[src/rtl/alu_wb_pkg.sv]
// rtl/alu_wb_pkg.sv - shared writeback types: privilege constants, sequencer states, result record
package alu_wb_pkg;

    localparam int WB_XLEN  = 64;
    localparam int WB_ITAGW = 8;

    localparam logic [1:0] PRIV_U = 2'b00;
    localparam logic [1:0] PRIV_S = 2'b01;
    localparam logic [1:0] PRIV_M = 2'b11;

    typedef enum logic {
        WB_IDLE     = 1'b0,
        WB_CSR_WAIT = 1'b1
    } wb_state_e;

    typedef struct packed {
        logic [WB_ITAGW-1:0] itag;
        logic [WB_XLEN-1:0]  pc;
        logic [1:0]          priv;
        logic [4:0]          rd;
        logic                rdwe;
        logic [11:0]         csra;
        logic                csrwe;
        logic [WB_XLEN-1:0]  data1;
        logic [WB_XLEN-1:0]  data2;
    } wb_entry_t;

endpackage

[src/rtl/wb_fifo.sv]
// rtl/wb_fifo.sv - 2-entry in-order result buffer with flush that can preserve the head
module wb_fifo
    import alu_wb_pkg::*;
(
    input  logic      clk,
    input  logic      rst,
    input  logic      push,
    input  logic      pop,
    input  logic      flush,
    input  logic      keep_head,
    input  wb_entry_t din,
    output wb_entry_t head,
    output logic      full,
    output logic      empty
);

    wb_entry_t  mem [2];
    logic       wr_ptr;
    logic       rd_ptr;
    logic [1:0] count;

    always_ff @(posedge clk) begin
        if (push && !flush) begin
            mem[wr_ptr] <= din;
        end
    end

    always_ff @(posedge clk) begin
        if (rst) begin
            wr_ptr <= 1'b0;
            rd_ptr <= 1'b0;
            count  <= 2'd0;
        end else if (flush) begin
            rd_ptr <= rd_ptr ^ pop;
            // A head held for an outstanding CSR write survives the flush unless it leaves now
            if (keep_head && !pop) begin
                count  <= 2'd1;
                wr_ptr <= ~rd_ptr;
            end else begin
                count  <= 2'd0;
                wr_ptr <= rd_ptr ^ pop;
            end
        end else begin
            wr_ptr <= wr_ptr ^ push;
            rd_ptr <= rd_ptr ^ pop;
            count  <= count + {1'b0, push} - {1'b0, pop};
        end
    end

    assign head  = mem[rd_ptr];
    assign full  = (count == 2'd2);
    assign empty = (count == 2'd0);

endmodule

[src/rtl/alu_wb.sv]
// rtl/alu_wb.sv - ALU writeback stage: buffers results, sequences CSR writes, drives GPR write and retire
module alu_wb
    import alu_wb_pkg::*;
#(
    parameter int XLEN  = 64,
    parameter int ITAGW = 8
) (
    input  logic             WBi_CLK,
    input  logic             WBi_RST,
    input  logic             WBi_Flush,
    input  logic             PIP_WBi_MSC_valid,
    input  logic [ITAGW-1:0] PIP_WBi_INFO_itag,
    input  logic [XLEN-1:0]  PIP_WBi_INFO_pc,
    input  logic [1:0]       PIP_WBi_INFO_priv,
    input  logic [4:0]       PIP_WBi_INFO_rd,
    input  logic             PIP_WBi_INFO_rdwe,
    input  logic [11:0]      PIP_WBi_INFO_csra,
    input  logic             PIP_WBi_INFO_csrwe,
    input  logic [XLEN-1:0]  PIP_WBi_DATA_data1,
    input  logic [XLEN-1:0]  PIP_WBi_DATA_data2,
    output logic             PIP_WBo_FC_ready,
    output logic             GPR_WBo_we,
    output logic [4:0]       GPR_WBo_addr,
    output logic [XLEN-1:0]  GPR_WBo_data,
    output logic             CSR_WBo_we,
    output logic [11:0]      CSR_WBo_addr,
    output logic [XLEN-1:0]  CSR_WBo_data,
    input  logic             CSR_WBi_ack,
    output logic             CMT_WBo_valid,
    output logic [ITAGW-1:0] CMT_WBo_itag,
    output logic [XLEN-1:0]  CMT_WBo_pc,
    output logic [1:0]       CMT_WBo_priv
);

    wb_state_e state;
    wb_state_e state_nxt;
    wb_entry_t in_entry;
    wb_entry_t head;
    logic      full;
    logic      empty;
    logic      push;
    logic      pop;
    logic      retire;
    logic      csr_issue;

    assign PIP_WBo_FC_ready = !full;
    assign push = PIP_WBi_MSC_valid && !full && !WBi_Flush;

    always_comb begin
        in_entry       = '0;
        in_entry.itag  = WB_ITAGW'(PIP_WBi_INFO_itag);
        in_entry.pc    = WB_XLEN'(PIP_WBi_INFO_pc);
        in_entry.priv  = PIP_WBi_INFO_priv;
        in_entry.rd    = PIP_WBi_INFO_rd;
        in_entry.rdwe  = PIP_WBi_INFO_rdwe;
        in_entry.csra  = PIP_WBi_INFO_csra;
        in_entry.csrwe = PIP_WBi_INFO_csrwe;
        in_entry.data1 = WB_XLEN'(PIP_WBi_DATA_data1);
        in_entry.data2 = WB_XLEN'(PIP_WBi_DATA_data2);
    end

    wb_fifo u_fifo (
        .clk       (WBi_CLK),
        .rst       (WBi_RST),
        .push      (push),
        .pop       (pop),
        .flush     (WBi_Flush),
        .keep_head (state == WB_CSR_WAIT),
        .din       (in_entry),
        .head      (head),
        .full      (full),
        .empty     (empty)
    );

    always_ff @(posedge WBi_CLK) begin
        if (WBi_RST) begin
            state <= WB_IDLE;
        end else begin
            state <= state_nxt;
        end
    end

    always_comb begin
        state_nxt = state;
        case (state)
            WB_IDLE:     if (!empty && !WBi_Flush && head.csrwe) state_nxt = WB_CSR_WAIT;
            WB_CSR_WAIT: if (CSR_WBi_ack) state_nxt = WB_IDLE;
            default:     state_nxt = WB_IDLE;
        endcase
    end

    // The head is only examined from the registered FIFO state, so a fresh push is never popped early
    always_comb begin
        pop       = 1'b0;
        retire    = 1'b0;
        csr_issue = 1'b0;
        case (state)
            WB_IDLE: begin
                if (!empty && !WBi_Flush) begin
                    if (head.csrwe) begin
                        csr_issue = 1'b1;
                    end else begin
                        pop    = 1'b1;
                        retire = 1'b1;
                    end
                end
            end
            WB_CSR_WAIT: begin
                if (CSR_WBi_ack) begin
                    pop    = 1'b1;
                    retire = 1'b1;
                end
            end
            default: ;
        endcase
    end

    always_ff @(posedge WBi_CLK) begin
        if (WBi_RST) begin
            GPR_WBo_we    <= 1'b0;
            GPR_WBo_addr  <= '0;
            GPR_WBo_data  <= '0;
            CSR_WBo_we    <= 1'b0;
            CSR_WBo_addr  <= '0;
            CSR_WBo_data  <= '0;
            CMT_WBo_valid <= 1'b0;
            CMT_WBo_itag  <= '0;
            CMT_WBo_pc    <= '0;
            CMT_WBo_priv  <= PRIV_M;
        end else begin
            GPR_WBo_we    <= retire && head.rdwe && (head.rd != 5'd0);
            CMT_WBo_valid <= retire;
            if (retire) begin
                GPR_WBo_addr <= head.rd;
                GPR_WBo_data <= head.data1[XLEN-1:0];
                CMT_WBo_itag <= head.itag[ITAGW-1:0];
                CMT_WBo_pc   <= head.pc[XLEN-1:0];
                CMT_WBo_priv <= head.priv;
            end
            if (csr_issue) begin
                CSR_WBo_we   <= 1'b1;
                CSR_WBo_addr <= head.csra;
                CSR_WBo_data <= head.data2[XLEN-1:0];
            end else if (retire) begin
                CSR_WBo_we   <= 1'b0;
            end
        end
    end

endmodule

[config.mk]
export PLATFORM = ihp-sg13g2
export DESIGN_NAME = alu_wb
export DESIGN_NICKNAME = d
export VERILOG_FILES = /design/src/rtl/alu_wb_pkg.sv /design/src/rtl/wb_fifo.sv /design/src/rtl/alu_wb.sv
export SDC_FILE = /design/constraint.sdc
export NUM_CORES = 1
export LEC_CHECK = 0
export BUFFER_PORTS_ARGS = -buffer_cell sg13g2_buf_2
export CAP_MARGIN = 20
export CORE_MARGIN = 20
export CORE_UTILIZATION = 42
export DETAILED_ROUTE_END_ITERATION = 10
export HOLD_SLACK_MARGIN = 0.08
export PLACE_DENSITY_LB_ADDON = 0.08
export SLEW_MARGIN = 20
export SYNTH_ARGS = -nofsm -noshare
export SYNTH_HDL_FRONTEND = slang
export SYNTH_SLANG_ARGS = --single-unit
[constraint.sdc]
create_clock -name WBi_CLK -period 1.5 [get_ports WBi_CLK]
set_input_delay 0.3 -clock WBi_CLK [delete_from_list [all_inputs] [get_ports WBi_CLK]]
set_output_delay 0.3 -clock WBi_CLK [all_outputs]
set_load 0.01 [all_outputs]
[ihp-sg13g2_excerpts/config.mk]
# Excerpt of ihp-sg13g2/config.mk
# A value set with ?= is a default, which the design's own settings replace.
export DONT_USE_CELLS += \
sg13g2_lgcp_1 \
sg13g2_sighold \
sg13g2_slgcp_1 \
sg13g2_dfrbp_2
export MIN_ROUTING_LAYER    ?= Metal2
export MAX_ROUTING_LAYER    ?= Metal5
[ihp-sg13g2_excerpts/tech.lef]
# Excerpt of ihp-sg13g2/lef/sg13g2_tech.lef
LAYER Metal2
  TYPE ROUTING ;
  DIRECTION VERTICAL ;
  PITCH 0.48 ;
  WIDTH 0.20 ;
END Metal2
LAYER Metal3
  TYPE ROUTING ;
  DIRECTION HORIZONTAL ;
  PITCH 0.42 ;
  WIDTH 0.20 ;
END Metal3
LAYER Metal4
  TYPE ROUTING ;
  DIRECTION VERTICAL ;
  PITCH 0.48 ;
  WIDTH 0.20 ;
END Metal4
LAYER Metal5
  TYPE ROUTING ;
  DIRECTION HORIZONTAL ;
  PITCH 0.42 ;
  WIDTH 0.20 ;
END Metal5
# Excerpt of ihp-sg13g2/lef/sg13g2_stdcell.lef
SITE CoreSite
  CLASS CORE ;
  SIZE 0.48 BY 3.78 ;
END CoreSite
[ihp-sg13g2_excerpts/setRC.tcl]
# Excerpt of ihp-sg13g2/setRC.tcl
# Resistance in kohm and capacitance in pF, per um of wire. Final timing uses extracted values instead.
set_layer_rc -layer Metal2 -resistance 2.53519E-03 -capacitance 1.69121E-04
set_layer_rc -layer Metal3 -resistance 1.54329E-03 -capacitance 1.82832E-04
set_layer_rc -layer Metal4 -resistance 6.31424E-04 -capacitance 1.66454E-04
set_layer_rc -layer Metal5 -resistance 6.84051E-04 -capacitance 8.57431E-05
set_wire_rc -signal -resistance 2.07259E-03 -capacitance 1.73072E-04
set_wire_rc -clock -resistance 2.48603E-03 -capacitance 1.44812E-04
[ihp-sg13g2_excerpts/cells.lib]
/* Excerpt of the cell library that the flow read, with its values unchanged. Cells: for some kinds
   of gate, the type with the most total area after synthesis (run 1). It also covers part of the
   worst setup path after layout (run 1). Delay tables are given for some arcs of that path, cut to
   the rows and columns near its slews and loads. Where several tables fit an arc's edges, the
   slowest sets its delay; tables that set no delay on this path are left out. Further tables are
   examples, with their first few index points only. Other cells, attributes and tables are omitted.
   */
/* ihp-sg13g2/lib/sg13g2_stdcell_typ_1p20V_25C.lib */
library (sg13g2_stdcell_typ_1p20V_25C) {
  delay_model : table_lookup;
  capacitive_load_unit (1,pf);
  leakage_power_unit : "1pW";
  time_unit : "1ns";
  voltage_unit : "1V";
  input_threshold_pct_fall : 50;
  input_threshold_pct_rise : 50;
  nom_temperature : 25;
  nom_voltage : 1.2;
  output_threshold_pct_fall : 50;
  output_threshold_pct_rise : 50;
  slew_lower_threshold_pct_fall : 20;
  slew_lower_threshold_pct_rise : 20;
  slew_upper_threshold_pct_fall : 80;
  slew_upper_threshold_pct_rise : 80;
  operating_conditions (sg13g2_stdcell_typ_1p20V_25C) {
    process : 1;
    temperature : 25;
    voltage : 1.2;
  }
  lu_table_template (TIMING_DELAY_7x7ds1) {
    variable_1 : input_net_transition;
    variable_2 : total_output_net_capacitance;
  }
  power_lut_template (passive_POWER_7x1ds1) {
    variable_1 : input_transition_time;
  }
  cell (sg13g2_a221oi_1) {
    area : 14.5152;
    cell_leakage_power : 157.856;
    pin (Y) {
      direction : "output";
      function : "!((A1*A2)+(B1*B2)+C1)";
    }
    pin (A1) {
      direction : "input";
      capacitance : 0.00296655;
    }
    pin (A2) {
      direction : "input";
      capacitance : 0.00300247;
    }
    pin (B1) {
      direction : "input";
      capacitance : 0.00292453;
    }
    pin (B2) {
      direction : "input";
      capacitance : 0.00302059;
    }
    pin (C1) {
      direction : "input";
      capacitance : 0.0028559;
    }
  }
  cell (sg13g2_buf_1) {
    area : 7.2576;
    pin (X) {
      direction : "output";
      function : "A";
      timing () {
        related_pin : "A";
        timing_sense : positive_unate;
        timing_type : combinational;
        cell_fall (TIMING_DELAY_7x7ds1) {
          index_1 ("0.0186, 0.0966");
          index_2 ("0.0234, 0.039, 0.0648");
          values ( \
            "0.107891, 0.142774, 0.200168", \
            "0.142136, 0.177085, 0.234525" \
          );
        }
      }
    }
    pin (A) {
      direction : "input";
      capacitance : 0.00226339;
    }
  }
  cell (sg13g2_buf_8) {
    area : 23.5872;
    cell_leakage_power : 692.69;
    pin (X) {
      direction : "output";
      function : "A";
    }
    pin (A) {
      direction : "input";
      capacitance : 0.00856578;
    }
  }
  cell (sg13g2_dfrbpq_1) {
    area : 48.9888;
    cell_leakage_power : 510.516;
    pin (Q) {
      direction : "output";
      function : "IQ";
      timing () {
        related_pin : "CLK";
        timing_sense : non_unate;
        timing_type : rising_edge;
        cell_rise (TIMING_DELAY_7x7ds1) {
          index_1 ("0.0186, 0.0966");
          index_2 ("0.001, 0.0234");
          values ( \
            "0.156312, 0.221556", \
            "0.193883, 0.259702" \
          );
        }
      }
    }
    pin (CLK) {
      direction : "input";
      capacitance : 0.00276968;
      internal_power () {
        rise_power (passive_POWER_7x1ds1) {
          index_1 ("0.0186, 0.0966, 0.174");
          values ( \
            "0.0110468, 0.0106605, 0.0106869" \
          );
        }
      }
    }
    pin (D) {
      direction : "input";
      capacitance : 0.00141962;
    }
    pin (RESET_B) {
      direction : "input";
      capacitance : 0.00508666;
    }
    ff (IQ,IQN) {
      clear : "RESET_B'";
      clocked_on : "CLK";
      next_state : "D";
    }
  }
  cell (sg13g2_mux2_1) {
    area : 18.144;
    cell_leakage_power : 246.339;
    pin (X) {
      direction : "output";
      function : "(!S*A0)+(S*A1)";
    }
    pin (A0) {
      direction : "input";
      capacitance : 0.00278055;
    }
    pin (A1) {
      direction : "input";
      capacitance : 0.00288461;
    }
    pin (S) {
      direction : "input";
      capacitance : 0.00505031;
    }
  }
  cell (sg13g2_mux2_2) {
    area : 19.9584;
    pin (X) {
      direction : "output";
      function : "(!S*A0)+(S*A1)";
      timing () {
        related_pin : "S";
        timing_sense : negative_unate;
        timing_type : combinational;
        when : "(A0 * !A1)";
        cell_fall (TIMING_DELAY_7x7ds1) {
          index_1 ("0.0186, 0.0966");
          index_2 ("0.001, 0.0468");
          values ( \
            "0.15996, 0.238554", \
            "0.193317, 0.272163" \
          );
        }
      }
    }
    pin (A0) {
      direction : "input";
      capacitance : 0.00277208;
    }
    pin (A1) {
      direction : "input";
      capacitance : 0.00287527;
    }
    pin (S) {
      direction : "input";
      capacitance : 0.00504218;
    }
  }
  cell (sg13g2_nor3_1) {
    area : 9.072;
    cell_leakage_power : 95.0841;
    pin (Y) {
      direction : "output";
      function : "!(A+B+C)";
      timing () {
        related_pin : "C";
        timing_sense : negative_unate;
        timing_type : combinational;
        cell_fall (TIMING_DELAY_7x7ds1) {
          index_1 ("0.0966, 0.174");
          index_2 ("0.001, 0.0234");
          values ( \
            "0.0474234, 0.119443", \
            "0.0598103, 0.153787" \
          );
        }
      }
    }
    pin (A) {
      direction : "input";
      capacitance : 0.00301098;
    }
    pin (B) {
      direction : "input";
      capacitance : 0.00302226;
    }
    pin (C) {
      direction : "input";
      capacitance : 0.00289876;
    }
  }
  cell (sg13g2_or4_1) {
    area : 14.5152;
    pin (X) {
      direction : "output";
      function : "(A+B+C+D)";
      timing () {
        related_pin : "D";
        timing_sense : positive_unate;
        timing_type : combinational;
        cell_fall (TIMING_DELAY_7x7ds1) {
          index_1 ("0.0186, 0.0966, 0.174");
          index_2 ("0.0234, 0.039");
          values ( \
            "0.227439, 0.269335", \
            "0.253652, 0.295168", \
            "0.278023, 0.319844" \
          );
        }
      }
    }
    pin (A) {
      direction : "input";
      capacitance : 0.00258785;
    }
    pin (B) {
      direction : "input";
      capacitance : 0.00249715;
    }
    pin (C) {
      direction : "input";
      capacitance : 0.00246439;
    }
    pin (D) {
      direction : "input";
      capacitance : 0.00238229;
    }
  }
}
== Cells and area after synthesis (run 1), for the excerpt's cell types ==
{| class="wikitable"
|+ Cells by type
! cell type !! number !! area (um2)
|-
| dfrbpq_1 || 669 || 32773.5
|-
| mux2_1 || 519 || 9416.7
|-
| nor3_1 || 354 || 3211.5
|-
| a221oi_1 || 145 || 2104.7
|-
| buf_8 || 69 || 1627.5
|-
| buf_1 || 71 || 515.3
|-
| or4_1 || 3 || 43.5
|-
| mux2_2 || 1 || 20.0
|-
| other types (23) || 421 || 3835.6
|-
| total || 2252 || 53548.4
|}

== Worst setup path after layout (run 1), arc by arc ==
With extracted wires. A load is pins plus wire; the timer also models wire resistance, so a delay can differ from the table's value at that load.

* Path type: register to register
* Launch clock arrival: 0.3369 ns

{| class="wikitable"
|+ Arc by arc
! cell type !! arc !! edge in and out !! input wire delay (ns) !! input slew (ns) !! fanout !! output load (pF) !! cell delay (ns)
|-
| dfrbpq_1 || CLK to Q || rise to rise || 0.0000 || 0.0238 || 2 || 0.0147 || 0.1986
|-
| mux2_2 || S to X || rise to fall || 0.0001 || 0.0681 || 4 || 0.0187 || 0.2114
|-
| or4_1 || D to X || fall to fall || 0.0002 || 0.0586 || 3 || 0.0236 || 0.2411
|-
| buf_8 || A to X || fall to fall || 0.0004 || 0.1045 || 8 || 0.0714 || 0.1266
|-
| buf_4 || A to X || fall to fall || 0.0036 || 0.0440 || 6 || 0.0258 || 0.0917
|-
| buf_1 || A to X || fall to fall || 0.0004 || 0.0340 || 7 || 0.0344 || 0.1388
|-
| a221oi_1 || B2 to Y || fall to rise || 0.0009 || 0.1120 || 1 || 0.0077 || 0.2011
|-
| nor3_1 || C to Y || rise to fall || 0.0001 || 0.1638 || 1 || 0.0052 || 0.0752
|}

* Arrival time: 1.6272 ns
* Data required time: 1.7125 ns
* Setup slack: 0.0854 ns

==> impl_metrics.ini, run 1 <==
[floorplanning]
die_y_um = 397
placementRows = 93
dieArea_um2 = 158000
coreArea_um2 = 125000
taps = 0
ioPinCount = 449
die_x_um = 397
start_util_pct = 42.7

[clock_network]
clk_pin_slew_ns = 0.02
clock-sinks = 669
cts_tree = done
cts_setup_buffers = 0
worstSkewPairLatency_ns = 0.35
cts_buffers = 101
clk_path_buf_depth = 3
cts_root_buffer = buf_16
htreeDepth = 4

[route]
dr.first_iter.drc_count = 857
dr_wl_metal4_um = 1310
wl_um = 114000
vias = 20042
wire_per_inst_um = 31.0
ant_nets = 0
vias_per_cell = 5.46
drc = 0
wirelength_metal2_um = 60300
route.metal3.wl_um = 52000
first_pass_iters = 4

[timing]
timing.final.crit_period_ns = 1.41
whs_ns = 0.157
tightestPinTransition_ns = 0.271
fin_skew_ns = 0.0106
drv_fanout = 1
rsz0062_at_grt = false
slew_headroom_pct = 89.2
hold_viol = 0
finalSetupViolCount = 0
clock.fmax_mhz = 707
finalCritPeriodShare_pct = 94.3
drv_slew = 0

[synthesis]
synthXorXnorAreaFrac_pct = 0.0542
syn_area_um2 = 53500
synth-simple-area-share_pct = 11.3
yosysWarnings = 1
seq_area_frac_synth_pct = 61.2
avgSynthCellArea_um2 = 23.8
synth_area_leaders = dfrbpq_1 (61%), mux2_1 (18%), nor3_1 (6.0%)
syn_inst = 2252
synth.mux.area_fraction_pct = 17.6
ys_top_cells_by_count = dfrbpq_1 (669), mux2_1 (519), nor3_1 (354)
synth.largest_area_cell = dfrbpq_1
synth.most_common_cell = dfrbpq_1
synth_compound_area_share_pct = 4.12
synth_cell_types = 31
synth_comb_area_leader = multiplexers
synth_top_flop_cell = dfrbpq_1
synth_top_area_share_pct = 61.2
synth-seq-cells = 669

[grt]
grt_pass1_wl_um = 169000
grt_usage_pct = 9.25
grt_overflow = 0
antenna_found_initial = 1
grt_pass1_vias = 22102
grt_max_degree = 17

[cells_and_area]
area_growth_pct = 28.4
fillers = 6627
fin_area_um2 = 68700
antennaDiodeCount = 0
fin_nets = 3883
final_util_pct = 54.8
drive_gt1_share_pct = 19.3

[critical_path]
cp.required_ns = 1.71
cp_max_fo = 8
cp-end-kind = flip-flop
criticalPathCategory = flip-flop to flip-flop
worstSetupStartpointType = flip-flop
cp.arrival_ns = 1.63

[flow_run]
cap_violations = 0

[pwr]
cellPowerDensity_nw_per_um2 = 754
cellLeakagePower_uw = 4.03
ir_drop_v = 0.0168

[hold_path]
hp-class = input port to flip-flop

[placed_design]
dpl_cell_area_um2 = 62900
place_congestion = 0.573
dp_hpwl_um = 90200
port_buffers = 448

[outcome]
outcome = finished with violations
violations = fanout limit
==> where the power goes <==
part           internal [µW]  switching, µW
clock                  11000           5440
sequential             28900           1260
combinational           3150           2100
total                  43000           8800
==> per-layer routing <==
metal / up-vias / part of all wire (%) / track usage, %
Metal5: - / 0.0035 / 0
Metal4: 2 / 1.2 / 0.0344
Metal3: 193 / 46 / 15.3
Metal2: 9017 / 53 / 22.3
Metal1: 10830 / - / -
==> through the flow <==
step                TNS [ns]  setup slack [ns]  power (µW)  instances
floorplan                  0             0.310       33800       2920
global placement           0            0.0246       35400       3513
detailed placement  -0.00195          -0.00195       35500       3513
CTS                        0            0.0526       52100       3660
global route               0           0.00404       53500       3668
finish                     0            0.0854       51800       3668
==> final cells by class <==
type / instances / area [µm²] / area share [%]
tie cells: 669 / 4860 / 7.06
multi-input cells: 1366 / 17700 / 25.8
flip-flops and latches: 669 / 32800 / 47.7
clock buffers: 114 / 5150 / 7.49
inverters: 5 / 27.2 / 0.0396
repair buffers: 845 / 8190 / 11.9
==> state kept, by name (all words and copies together), names as in the netlist <==
signal         flops
CMT_WBo_itag       8
CMT_WBo_pc        64
CMT_WBo_priv       2
CMT_WBo_valid      1
CSR_WBo_addr      12
CSR_WBo_data      64
CSR_WBo_we         1
GPR_WBo_addr       5
GPR_WBo_data      64
GPR_WBo_we         1
state              1
u_fifo.count       2
u_fifo.mem       442
u_fifo.rd_ptr      1
u_fifo.wr_ptr      1
==> critical path, stage by stage, from the launching register on <==
cell	delay, ns
dfrbpq_1	0.20
mux2_2	0.21
or4_1	0.24
buf_8	0.13
buf_4	0.09
buf_1	0.14
a221oi_1	0.20
nor3_1	0.08
==> logic make-up (layout without fill, tap and decap cells) <==
family / Yosys count / after routing
compound gates: 156 / 156
simple gates: 688 / 688
xor+xnor: 2 / 2
flops: 669 / 669
mux: 520 / 520
buf+inv: 216 / 964
other cells: 1 / 669
==> cell usage in the layout (no fill, tap or decap) <==
cell,count
tiehi,669
nor3_1,354
inv_1,5
a221oi_1,145
nand4_1,1
dfrbpq_1,669
nor3_2,10
buf_16,113
and4_1,1
or2_1,1
and2_1,2
buf_2,519
xor2_1,1
nor2_1,157
nor4_1,3
a21oi_1,5
nand2_1,5
nor4_2,1
buf_1,224
and3_2,1
xnor2_1,1
mux2_1,519
buf_4,28
nand2b_1,3
buf_8,34
or4_1,3
mux2_2,1
o21ai_1,6
dlygate4sd3_1,41
nor2b_1,143
and3_1,1
nand3_1,2
==> final timing paths <==
kind                                from            endpoint  slack [ns]  cells past startpoint
hold reg to reg       u_fifo.mem[0][220]  u_fifo.mem[0][220]        0.31                      1
hold / removal    PIP_WBi_DATA_data1[40]  u_fifo.mem[0][104]        0.16                      2
setup / recovery           u_fifo.rd_ptr      CMT_WBo_pc[44]        0.09                      7
setup reg to reg           u_fifo.rd_ptr      CMT_WBo_pc[44]        0.09                      7
==> what timing repair did <==
item | in CTS | in global routing
hold buffers | 33 | 8
gates resized for setup | 0 | 1
setup endpoints to repair | 0 | 1
hold endpoints to repair | 50 | 10
No activity file was read; power rests on OpenSTA's default activity.
==> inputs of run 2 (changes only) <==
Settings changed: CORE_UTILIZATION 42 to 57.
==> impl_metrics.ini, run 2 (synthesis results as in run 1) <==
[critical_path]
r2r_end = u_fifo.mem[0][62]
cp_max_fo = 8
reg2regPathDepth = 6
cp.required_ns = 1.72
reg2reg_slack_ns = 0.10
crit_start = u_fifo.count[0]
cp-end-kind = flip-flop
rr_startpoint = u_fifo.count[0]
critical_path.endpoint = u_fifo.mem[0][62]
criticalPathCategory = flip-flop to flip-flop
worstSetupStartpointType = flip-flop
cp.arrival_ns = 1.62

[grt]
grt_pass1_wl_um = 165000
antenna_found_initial = 0
grt_usage_pct = 11.7
grt_pass1_vias = 22246
grt_overflow = 0
grt_max_degree = 17

[route]
wl_um = 110000
ant_nets = 0
vias = 20400
first_pass_iters = 4
vias_per_cell = 5.67
drc = 0
wire_per_inst_um = 30.6
dr.first_iter.drc_count = 1121

[cells_and_area]
fin_nets = 3816
mostFrequentLayoutCells = dfrbpq_1 (669), tiehi (669), mux2_1 (519), buf_2 (508), nor3_1 (354)
area_growth_pct = 26.8
stdcell_count = 3601
antennaDiodeCount = 0
top_register = u_fifo.mem
largest_reg_flops = 442
drive_gt1_share_pct = 19.4

[timing]
timing.final.crit_period_ns = 1.40
finalCritPeriodShare_pct = 93.0
tns_ns = 0
hold_viol = 0
fin_skew_ns = 0.0109
rsz0062_at_grt = false
finalSetupViolCount = 0
drv_fanout = 1
slew_headroom_pct = 88.6
clock.fmax_mhz = 717
drv_slew = 0
setup_ws_ns = 0.105
tightestPinTransition_ns = 0.286

[hold_path]
min-delay-start = PIP_WBi_DATA_data2[8]
hp-class = input port to flip-flop

[outcome]
outcome = finished with violations
violations = fanout limit

[clock_network]
clock-sinks = 669
cts_tree = done
htreeDepth = 4
worstSkewPairLatency_ns = 0.35
cts_buffers = 101
cts_root_buffer = buf_16
clk_pin_slew_ns = 0.02
clk_path_buf_depth = 3

[floorplanning]
dieArea_um2 = 120000
placementRows = 80
ioPinCount = 449
coreArea_um2 = 92600
start_util_pct = 57.8
die_x_um = 347
taps = 0
die_y_um = 347

[placed_design]
place_congestion = 0.578
port_buffers = 448
dp_slack_ns = -0.158
post-place-cells = 3485
dp_hpwl_um = 87200

[pwr]
cellLeakagePower_uw = 2.07
p_total_uw = 51700
cellPowerDensity_nw_per_um2 = 762
ir_drop_v = 0.0131

[flow_run]
cap_violations = 0
## run 2: where the power goes
part / total (µW) / internal [µW] / switching (µW)
Clock: 16300 / 11000 / 5320
Sequential: 30200 / 28900 / 1330
Combinational: 5210 / 3090 / 2120
Total: 51700 / 43000 / 8770
## run 2: worst min path at each step
| stage | endpoint | slack (ns) | depth (start not counted) |
|---|---|---|---|
| 3_3_place_gp | CSR_WBo_data[39] | 0.30 | 2 |
| 6_report | u_fifo.mem[0][8] | 0.15 | 2 |
| 5_1_grt | u_fifo.mem[0][130] | 0.08 | 2 |
| 4_1_cts | u_fifo.mem[0][130] | 0.08 | 2 |
| 2_1_floorplan | u_fifo.mem[0][150] | 0.30 | 1 |
| 3_5_place_dp | CSR_WBo_data[24] | 0.30 | 2 |
## run 2: what timing repair did
item / in CTS / in global routing
setup buffers: 0 / 1
endpoints found under the setup margin: 16 / 13
gates cloned: 0 / 0
resized for setup: 3 / 1
endpoints found under the hold margin: 0 / 1
pin swaps: 0 / 1
hold buffers: 0 / 1
## run 2: routing by layer
layer / wire length [µm] / up-vias / global-route usage (%)
Metal1: - / 10678 / -
Metal3: 48500 / 318 / 18.7
Metal5: 3 / - / 0
Metal4: 2790 / 2 / 0.427
Metal2: 59100 / 9402 / 28.8
## run 2: critical path, cell delays in order (launching register included)
cell	delay (ns)
dfrbpq_1	0.23
nand2b_1	0.15
and4_2	0.23
buf_1	0.12
buf_8	0.10
buf_1	0.22
mux2_1	0.22
## run 2: stage by stage
| step | utilization, % | area [µm²] | hold WS (ns) |
|---|---|---|---|
| 6_report | 73.3 | 67900 | 0.154 |
| 5_1_grt | 73.3 | 67900 | 0.0803 |
| 4_1_cts | 73.3 | 67800 | 0.0801 |
| 3_5_place_dp | 67.7 | 62700 | 0.304 |
| 3_3_place_gp | 67.7 | 62700 | 0.303 |
| 2_1_floorplan | - | 58400 | 0.297 |
## run 2: final cells by class
class	instances	area (µm²)
clock buffer	114	5150
fill	3853	24700
inverter	5	27.2
multi-input combinational	1366	17700
sequential	669	32800
tie	669	4860
timing repair buffer	778	7330
==> inputs of run 3 (changes only) <==
Settings changed: BUFFER_PORTS_ARGS -buffer_cell sg13g2_buf_2 to -buffer_cell sg13g2_buf_4.
==> impl_metrics.ini, run 3 (synthesis results as in run 1) <==
[outcome]
outcome = finished with violations
violations = fanout limit

[critical_path]
worstSetupStartpointType = flip-flop
cp.arrival_ns = 1.63
cp-end-kind = flip-flop
cp_max_fo = 8
criticalPathCategory = flip-flop to flip-flop
reg2regPathDepth = 6
cp.required_ns = 1.72

[timing]
tns_ns = 0
timing.final.crit_period_ns = 1.41
slew_headroom_pct = 87.1
finalSetupViolCount = 0
drv_fanout = 1
drv_slew = 0
fin_skew_ns = 0.00886
hold_viol = 0
tightestPinTransition_ns = 0.322
whs_ns = 0.153
finalCritPeriodShare_pct = 94.1
clock.fmax_mhz = 708
setup_ws_ns = 0.0879

[route]
first_pass_iters = 5
wire_per_inst_um = 30.8
dr.first_iter.drc_count = 1200
vias = 20680
ant_nets = 0
wirelength_metal2_um = 59400
dr_wl_metal4_um = 3440
drc = 0
vias_per_cell = 5.74
route.metal3.wl_um = 48200
wl_um = 111000

[hold_path]
hold_depth = 2
hp-class = input port to flip-flop

[floorplanning]
start_util_pct = 57.8
coreArea_um2 = 92600
dieArea_um2 = 120000
die_x_um = 347
die_y_um = 347
taps = 0
ioPinCount = 449
placementRows = 80

[clock_network]
worstSkewPairLatency_ns = 0.34
clk_pin_slew_ns = 0.02
htreeDepth = 4
clock-sinks = 669
cts_root_buffer = buf_16
hold_buffers = 0
clk_path_buf_depth = 3
cts_tree = done
cts_buffers = 101

[pwr]
cellPowerDensity_nw_per_um2 = 741
cellLeakagePower_uw = 2.00
power_frac_seq_pct = 58.1
swShare_pct = 16.9
ir_drop_v = 0.0178
clock_power_share_pct = 31.2
combPwrFrac_pct = 10.6
p_sw_uw = 8790
intPower_uw = 43300

[cells_and_area]
area_growth_pct = 31.1
mostFrequentLayoutCells = tiehi (669), dfrbpq_1 (668), mux2_1 (519), buf_4 (470), nor3_1 (354)
drive_gt1_share_pct = 19.4
fin_nets = 3820
largest_reg_flops = 442
fillers = 3623
fin_area_um2 = 70200
final_common_cell = tiehi
top_register = u_fifo.mem
antennaDiodeCount = 0
stdcell_count = 3605

[placed_design]
dp_slack_ns = 0.0247
dp_hpwl_um = 88500
dpl_cell_area_um2 = 65000
port_buffers = 448
place_congestion = 0.581
post-place-cells = 3491

[flow_run]
cap_violations = 0

[grt]
grt_pass1_wl_um = 167000
grt_max_degree = 17
grt_overflow = 0
antenna_found_initial = 0
grt_usage_pct = 11.9
grt_pass1_vias = 22156
-- run 3: path summary, 6_finish.rpt --
check,start,to,slack (ns)
worst max-delay path,u_fifo.count[1],u_fifo.mem[1][20],0.09
worst min-delay path,PIP_WBi_INFO_pc[17],u_fifo.mem[1][166],0.15
worst max register to register,u_fifo.count[1],u_fifo.mem[1][20],0.09
worst min register to register,u_fifo.mem[0][175],u_fifo.mem[0][175],0.31
-- run 3: through the flow --
stage | utilization, % | power [µW]
after floorplan | - | 33800
after global placement | 70.2 | 35600
after detailed placement | 70.2 | 35900
after CTS | 75.8 | 52200
after global routing | 75.8 | 53600
final | 75.8 | 52100
-- run 3: timing repair --
action                                  in CTS  in global routing
endpoints found under the setup margin       0                 46
setup buffers                                0                  0
resized for setup                            0                 10
-- run 3: power groups by stage --
stage	sequential (µW)	combinational (µW)	clock, µW
6_report	30300	5540	16300
5_1_grt	30500	6030	17000
4_1_cts	30300	5520	16400
3_5_place_dp	30400	5440	0
3_3_place_gp	30300	5300	0
2_1_floorplan	30000	3790	0
-- run 3: cell type report --
cell class / count / area (µm²) / share of cell area, %
clock buffer: 114 / 5150 / 7.33
inverter: 5 / 27.2 / 0.0388
multi-input combinational: 1366 / 17700 / 25.3
sequential: 669 / 32800 / 46.7
tie: 669 / 4860 / 6.92
timing repair buffer: 782 / 9660 / 13.8
-- run 3: metal layers --
layer | track usage [%] | part of all wire, % | up-vias
Metal3 | 18.6 | 43 | 426
Metal1 | - | - | 10720
Metal4 | 0.532 | 3.1 | 0
Metal5 | 0 | 0 | -
Metal2 | 29.5 | 54 | 9534
-- run 3: worst max-delay path: stages (launching register included) --
cell and delay (ns):
dfrbpq_1 0.24, nand2b_1 0.16, nand4_1 0.13, buf_1 0.16, buf_4 0.16, buf_1 0.23, mux2_1 0.22
